[src/rtl/instr_mem_pkg.sv]
`default_nettype none
// +------------------------------------------------------------------+
// | Module : instr_mem_pkg                                           |
// | Brief  : Shared state encodings and default geometry for the     |
// |          dual-port instruction memory.                           |
// | Rev    : 1.0  initial release                                    |
// +------------------------------------------------------------------+
package instr_mem_pkg;

  // Fill FSM states: FILL walks the array writing the init word, RUN serves ports.
  typedef enum logic {
    ST_FILL = 1'b0,
    ST_RUN  = 1'b1
  } state_t;

  localparam int DEF_DATA_W     = 16;
  localparam int DEF_ADDR_W     = 6;
  localparam int DEF_DEPTH      = 64;
  localparam int DEF_INIT_VALUE = 1;

endpackage : instr_mem_pkg
`default_nettype wire

[src/rtl/instr_mem_rd_port.sv]
`default_nettype none
// +------------------------------------------------------------------+
// | Module : instr_mem_rd_port                                       |
// | Brief  : Registered read data/valid for one read port; returns   |
// |          zero for addresses beyond the populated depth.          |
// | Rev    : 1.0  initial release                                    |
// +------------------------------------------------------------------+
module instr_mem_rd_port
  import instr_mem_pkg::*;
#(
  parameter int DATA_W = DEF_DATA_W,
  parameter int ADDR_W = DEF_ADDR_W,
  parameter int DEPTH  = DEF_DEPTH
) (
  input  logic              clock,
  input  logic              reset,
  input  logic              accept,
  input  logic [ADDR_W-1:0] addr,
  input  logic [DATA_W-1:0] word,
  output logic [DATA_W-1:0] data,
  output logic              valid
);

  localparam logic [ADDR_W:0] c_depth = (ADDR_W+1)'(DEPTH);

  logic              w_in_range;
  logic [DATA_W-1:0] r_data;
  logic              r_valid;

  assign w_in_range = ({1'b0, addr} < c_depth);

  // Capture the word on an accepted request; data holds between requests.
  always_ff @(posedge clock or negedge reset) begin
    if (!reset) begin
      r_data  <= '0;
      r_valid <= 1'b0;
    end else begin
      r_valid <= accept;
      if (accept) begin
        r_data <= w_in_range ? word : '0;
      end
    end
  end

  assign data  = r_data;
  assign valid = r_valid;

endmodule : instr_mem_rd_port
`default_nettype wire

[src/rtl/instr_mem_dp.sv]
`default_nettype none
// +------------------------------------------------------------------+
// | Module : instr_mem_dp                                            |
// | Brief  : Dual-read, dual-write instruction memory with a         |
// |          sequential init fill, registered reads, write-collision |
// |          flag and out-of-range handling.                         |
// |          Optional macro INSTR_MEM_BYPASS_EN: same-cycle write    |
// |          data is forwarded to a read of the same address.        |
// | Rev    : 1.0  initial release                                    |
// +------------------------------------------------------------------+
module instr_mem_dp
  import instr_mem_pkg::*;
#(
  parameter int DATA_W     = DEF_DATA_W,
  parameter int ADDR_W     = DEF_ADDR_W,
  parameter int DEPTH      = DEF_DEPTH,
  parameter int INIT_VALUE = DEF_INIT_VALUE
) (
  input  logic              clock,
  input  logic              reset,
  input  logic              rd1_req,
  input  logic [ADDR_W-1:0] rd1_addr,
  output logic [DATA_W-1:0] rd1_data,
  output logic              rd1_valid,
  input  logic              rd2_req,
  input  logic [ADDR_W-1:0] rd2_addr,
  output logic [DATA_W-1:0] rd2_data,
  output logic              rd2_valid,
  input  logic              wr1_en,
  input  logic [ADDR_W-1:0] wr1_addr,
  input  logic [DATA_W-1:0] wr1_data,
  input  logic              wr2_en,
  input  logic [ADDR_W-1:0] wr2_addr,
  input  logic [DATA_W-1:0] wr2_data,
  output logic              ready,
  output logic              wr_collision
);

  localparam logic [ADDR_W:0]   c_depth = (ADDR_W+1)'(DEPTH);
  localparam logic [ADDR_W-1:0] c_last  = ADDR_W'(DEPTH - 1);
  localparam logic [DATA_W-1:0] c_init  = DATA_W'(INIT_VALUE);

  logic [DATA_W-1:0] r_mem [DEPTH];
  state_t            r_state;
  logic [ADDR_W-1:0] r_fill_ptr;
  logic              r_ready;
  logic              r_wr_collision;

  logic              w_run;
  logic              w_wr1_ok;
  logic              w_wr2_ok;
  logic              w_same;
  logic              w_rd1_in;
  logic              w_rd2_in;
  logic [DATA_W-1:0] w_rd1_mem;
  logic [DATA_W-1:0] w_rd2_mem;
  logic [DATA_W-1:0] w_rd1_word;
  logic [DATA_W-1:0] w_rd2_word;

  assign w_run    = (r_state == ST_RUN);
  assign w_wr1_ok = w_run && wr1_en && ({1'b0, wr1_addr} < c_depth);
  assign w_wr2_ok = w_run && wr2_en && ({1'b0, wr2_addr} < c_depth);
  // Both writes land on one location: port 2 owns it.
  assign w_same   = w_wr1_ok && w_wr2_ok && (wr1_addr == wr2_addr);

  // Out-of-range reads are clamped to index 0 here; the read port zeroes them.
  assign w_rd1_in  = ({1'b0, rd1_addr} < c_depth);
  assign w_rd2_in  = ({1'b0, rd2_addr} < c_depth);
  assign w_rd1_mem = r_mem[w_rd1_in ? rd1_addr : '0];
  assign w_rd2_mem = r_mem[w_rd2_in ? rd2_addr : '0];

`ifdef INSTR_MEM_BYPASS_EN
  // Forward same-cycle write data; port 2 has priority as it wins the array.
  assign w_rd1_word = (w_wr2_ok && wr2_addr == rd1_addr) ? wr2_data :
                      (w_wr1_ok && wr1_addr == rd1_addr) ? wr1_data : w_rd1_mem;
  assign w_rd2_word = (w_wr2_ok && wr2_addr == rd2_addr) ? wr2_data :
                      (w_wr1_ok && wr1_addr == rd2_addr) ? wr1_data : w_rd2_mem;
`else
  assign w_rd1_word = w_rd1_mem;
  assign w_rd2_word = w_rd2_mem;
`endif

  // Array update: init fill walks the pointer, otherwise the two write ports.
  always_ff @(posedge clock) begin
    if (r_state == ST_FILL) begin
      r_mem[r_fill_ptr] <= c_init;
    end else begin
      if (w_wr1_ok && !w_same) begin
        r_mem[wr1_addr] <= wr1_data;
      end
      if (w_wr2_ok) begin
        r_mem[wr2_addr] <= wr2_data;
      end
    end
  end

  // Fill FSM with registered ready and collision pulse.
  always_ff @(posedge clock or negedge reset) begin
    if (!reset) begin
      r_state        <= ST_FILL;
      r_fill_ptr     <= '0;
      r_ready        <= 1'b0;
      r_wr_collision <= 1'b0;
    end else begin
      r_wr_collision <= w_same;
      case (r_state)
        ST_FILL: begin
          if (r_fill_ptr == c_last) begin
            r_state <= ST_RUN;
            r_ready <= 1'b1;
          end else begin
            r_fill_ptr <= r_fill_ptr + 1'b1;
          end
        end
        default: begin
          r_state <= ST_RUN;
        end
      endcase
    end
  end

  assign ready        = r_ready;
  assign wr_collision = r_wr_collision;

  instr_mem_rd_port #(
    .DATA_W (DATA_W),
    .ADDR_W (ADDR_W),
    .DEPTH  (DEPTH)
  ) u_rd1 (
    .clock  (clock),
    .reset  (reset),
    .accept (rd1_req && w_run),
    .addr   (rd1_addr),
    .word   (w_rd1_word),
    .data   (rd1_data),
    .valid  (rd1_valid)
  );

  instr_mem_rd_port #(
    .DATA_W (DATA_W),
    .ADDR_W (ADDR_W),
    .DEPTH  (DEPTH)
  ) u_rd2 (
    .clock  (clock),
    .reset  (reset),
    .accept (rd2_req && w_run),
    .addr   (rd2_addr),
    .word   (w_rd2_word),
    .data   (rd2_data),
    .valid  (rd2_valid)
  );

endmodule : instr_mem_dp
`default_nettype wire

[config.mk]
export PLATFORM = asap7
export DESIGN_NAME = instr_mem_dp
export DESIGN_NICKNAME = d
export VERILOG_FILES = /design/src/rtl/instr_mem_pkg.sv /design/src/rtl/instr_mem_rd_port.sv /design/src/rtl/instr_mem_dp.sv
export SDC_FILE = /design/constraint.sdc
export NUM_CORES = 2
export LEC_CHECK = 0
export BUFFER_PORTS_ARGS = -buffer_cell BUFx2_ASAP7_75t_R
export CAP_MARGIN = 20
export CELL_PAD_IN_SITES_DETAIL_PLACEMENT = 1
export CELL_PAD_IN_SITES_GLOBAL_PLACEMENT = 1
export CORE_UTILIZATION = 30
export CORNER = BC
export CTS_BUF_LIST = BUFx8_ASAP7_75t_R
export DETAILED_ROUTE_END_ITERATION = 12
export PLACE_DENSITY = 0.54
export SLEW_MARGIN = 20
export SYNTH_ARGS = -nofsm -noshare
export SYNTH_HDL_FRONTEND = slang
export SYNTH_SLANG_ARGS = --single-unit
[constraint.sdc]
# times in ps, capacitances in fF
create_clock -name clock -period 490 [get_ports clock]
set_input_delay 73.5 -clock clock [delete_from_list [all_inputs] [get_ports clock]]
set_output_delay 73.5 -clock clock [all_outputs]
set_load 0.5 [all_outputs]
-- After elaboration in Yosys (flattened, before gate mapping)
Memory sizes are Yosys's and may differ from the RTL's. A register that Yosys moved wholly into a read port is not among the register bits.
Cells that the tools add are included.
- register bits after elaboration: 11
- memory bits (writable): 1024
- input port bits: 62
- output and inout port bits: 36
- logic and storage cells: 37
- memories kept: 1
- memories (name ; depth ; bits a word ; read ports ; clocked after memory_dff ; write ports ; line ; RTL):
    r_mem ; 64 ; 16 ; 2 ; 2 ; 2 ; instr_mem_dp.sv:43 ; logic [DATA_W-1:0] r_mem [DEPTH];
- $add $sub $neg: 1
- equality and inequality tests: 2
- muxes and demuxes: 12
- bitwise logic cells: 2
- reductions and logical operators: 13
- operators with widths (operator ; number):
    $mux W16 ; 1
    $reduce_or A16 Y1 ; 1
    $mux W1 ; 10
    $logic_and A1 B1 Y1 ; 7
    $add A6 B1 Y6 const B ; 1
    $eq A6 B6 Y1 ; 1
    $eq A6 B6 Y1 const B ; 1
    $mux W6 ; 1
    $reduce_and A2 Y1 ; 2
    $logic_not A1 Y1 ; 3
    $not A1 Y1 ; 2

-- Logic depth before layout (Yosys ltp)
- depth after elaboration: 10
- depth in mapped cells: 12
- gate-level depth less buffers: 7

-- Modules after synthesis
A second synthesis with hierarchy kept.
- cells, all modules: 10090
- area total of the unflattened synthesis: 1151.630 sq um
- by module, submodules not included (module ; times used ; cells an instance ; area each (sq um) ; seq. area each (sq um)):
    instr_mem_dp ; 1 ; 9948 ; 1130.402 ; 302.010
    instr_mem_rd_port ; 2 ; 71 ; 10.614 ; 6.444

-- Worst setup path after synthesis
Ideal clock, no wire load.
- kind: in2reg
- start: in wr2_en
- end: mem r_mem[4][1] (netlist name)
- library setup time: 14.8 ps
- data arrival time: 271.4 ps
- required time: 475.2 ps
- setup slack: 203.7 ps
- stages: 11
- path buffers: 4
- cell sequence: BUFx2 > INVx1 > OR4x1 > OA31x2 > AO22x2 > BUFx6f > BUFx6f > BUFx3 > OA211x2 > AO21x1 > AOI21x1
- RTL lines (what ; line ; RTL):
    start, declared ; instr_mem_dp.sv:32 ; input logic wr2_en,
    end, declared ; instr_mem_dp.sv:43 ;

==> run summary <==
Status - finished clean
First-pass iteration count of the detailed router - 6
Nets - 9718
Layout area overhead - 2.09%
Worst Setup End Kind - flop
IO Count - 98
Fin crit period - 433 ps
Final ANT Viol Nets - 0
Worst path cell trace - INVx2, AND2x2, OA31x2, AO22x2, BUFx24, OAI21x1, AO21x1, AOI21x1
Max frequency - 2.31 GHz
GPL Wtd Cong - 0.622
First-pass GRT wire length - 68.6 mm
Synth top area cells - DFFHQNx1, OA211x2, AOI21x1
Initial core utilization - 30.1%
Wire length on M2 - 19.0 mm
Largest net degree at the start of global routing - 90
Mapped Cells - 10100
Yosys warns - 1
Core box area - 3900 um^2
Postcts setup bufs - 0
Fill cells - 21500
Required time of the critical path - 572 ps
RSZ-0062 raised after global routing - false
DRC - 0
M3 routed WL - 24.6 mm
Row count - 231
Leakage - 860 nW
Worst-path clk slew - 12 ps
Vias per Instance - 10.2
Slew Limit Headroom - 25.0%
Synth cell count leaders - OA211x2, BUFx2, AO21x1
Most common cell in the netlist - OA211x2
CP Launch Type - flop
Layout Utilization - 30.7%
Die ar. - 4160 um^2
Number of antenna diodes - 0
PD cells - 6130 nW/um^2
Synth top area share - 25.5%
DR iter-0 viols - 2502
Synth Flop Type - DFFHQNx1
H-tree Lvls - 4
Drt wl/cell - 4.95 um
Routed via count - 107000
Tot GR Track Use - 14.1%
Mean post-synth cell area - 0.116 um^2
Area of the multi-input gates - 740 um^2
Total wire length - 51.8 mm
Final Cycle Share - 88.3%
Largest fanout on the critical path - 89
Grt total ovfl - 0
Slowest CP cell - OAI21x1
CP max stage delay - 77 ps
Post-synthesis register bit count - 1067
Clock insertion delay at the later pin of the skew report - 102 ps
Synth cell types - 42
Final setup viols - 0
WP data arrival - 515 ps
CTS Buf Count - 152
Worst path bufs/invs - 2
Asr flop ratio synth - 4.03%
Max Cap Viol - 0
Placed Cells incl. Taps - 10200
Fin Setup TNS - 0 ps
Register area share after synthesis - 26.8%
Max-slew violations - 0
Post-synthesis cell area - 1170 um^2
Die span in y - 64.5 um
Die W - 64.5 um
FF+latch area - 315 um^2
Setup CP Type - flop to flop
I/O Buffers - 97
Yosys top cell by area - DFFHQNx1
Fraction of layout cells with a size suffix above 1 - 32.2%
Post-DP HPWL - 34.8 mm
Non-Filler Instances - 10400
Max IR drop VDD - 2700 uV
Hold Vio Cnt, Final - 0
Vias in the first global route - 90900
Clock skew - 8.52 ps
Worst-margin pin slew - 240 ps
Routed M4 length - 6.31 mm
Top delay family on crit path - compound AO/OA/AOI/OAI gates
Clk root buf - BUFx8
Hold WC Path Type - primary input to asynchronous set/reset pin
Sink Count - 1067
Clock buffer depth - 4
TritonCTS clock tree - built
==> what timing repair did <==
action                    CTS  global route
hold buffers                8             2
resized for setup           0             0
hold endpoints to repair   21            14
==> where the power goes <==
group,switching [mW],total (mW),internal [mW]
Clock,1.41,3.11,1.70
Sequential,0.00521,3.24,3.24
Combinational,0.616,0.981,0.364
==> metrics by stage <==
| step | power (mW) | hold WS (ps) | setup slack, ps | cell area [um^2] |
|---|---|---|---|---|
| after floorplan | 4.03 | 35.9 | 204 | 1170 |
| after global placement | 4.30 | 46.7 | 58.1 | 1160 |
| after detailed placement | 4.30 | 46.9 | 66.3 | 1160 |
| after CTS | 7.32 | 0.0392 | 102 | 1200 |
| after global routing | 7.48 | 7.03 | 55.9 | 1200 |
| final | 7.34 | 15.6 | 57.3 | 1200 |
==> area by class of cell <==
class,count,area share (%)
clock buffer,181,2.64
clock inverter,71,0.287
inverter,610,2.24
multi-input combinational,7190,61.8
sequential,1067,26.3
tap,695,1.69
tie,43,0.157
timing repair buffer,592,4.86
==> cell families (layout without fill, tap and decap cells) <==
group | Yosys count | count (layout) | share of synthesized area, %
AOI/OAI and AO/OA | 4520 | 4520 | 42.4
and+or+nand+nor | 2660 | 2660 | 20.5
buffers and inverters | 1842 | 1454 | 10.1
DFF | 1067 | 1067 | 26.8
xor gates and xnor gates | 10 | 10 | 0.137
other | 1 | 43 | 0.00373
==> routing by layer <==
metal | GRT usage [%] | part of all wire [%] | vias up
M1 | - | - | 35100
M3 | 28.6 | 48 | 8016
M4 | 5.15 | 12 | 753
M6 | 0.125 | 0.11 | 4
M7 | 0.0394 | 0.042 | -
M2 | 31.8 | 37 | 63200
M5 | 3.18 | 3.3 | 14
==> tightest hold or removal path, cell delays in order <==
cell	delay, ps
BUFx2	10
BUFx2	11
BUFx2	11
BUFx2	15
BUFx2	15
==> cells in the final DEF (no fill, tap or decap), types with 9 or more instances in the layout <==
master,instances
OA21x2,224
OR3x1,91
BUFx2,101
DFFASRHQNx1,43
TIEHIx1,43
BUFx8,183
AND4x1,38
NOR2x1,1004
AOI21x1,1003
NAND3x1,50
INVx1,659
AO21x1,1104
OA211x2,1968
AO221x1,41
OA222x2,14
AO31x2,9
DFFHQNx1,1024
BUFx3,371
BUFx6f,113
AOI211x1,23
AND2x2,43
AO22x1,12
OR4x1,195
INVx2,14
OR2x2,44
AND3x1,150
OAI21x1,91
NAND2x1,1023
AO33x2,11
NAND2x2,15
==> state kept, by name (all words and copies together) (netlist names) <==
signal and flops:
ready 1, r_fill_ptr 6, u_rd1.valid 1, u_rd2.valid 1, u_rd1.data 16, r_mem 1024, r_state 1, wr_collision 1
u_rd2.data 16
==> path summary, 6_finish.rpt <==
check	cells after the start	slack, ps	end	from
setup / recovery	8	57	r_mem[48][4]$_DFFE_PP_	r_state$_DFF_PN0_
hold / removal	5	16	wr_collision$_DFF_PN0_	reset
setup reg to reg	8	57	r_mem[48][4]$_DFFE_PP_	r_state$_DFF_PN0_
hold reg to reg	2	48	r_mem[34][11]$_DFFE_PP_	r_mem[34][11]$_DFFE_PP_
max in group asynchronous	6	398	u_rd2.data[6]$_DFFE_PN0P_	reset
min in group clock	3	17	r_mem[50][15]$_DFFE_PP_	wr2_data[15]
Note: power is estimated with default switching activity, not from simulation.
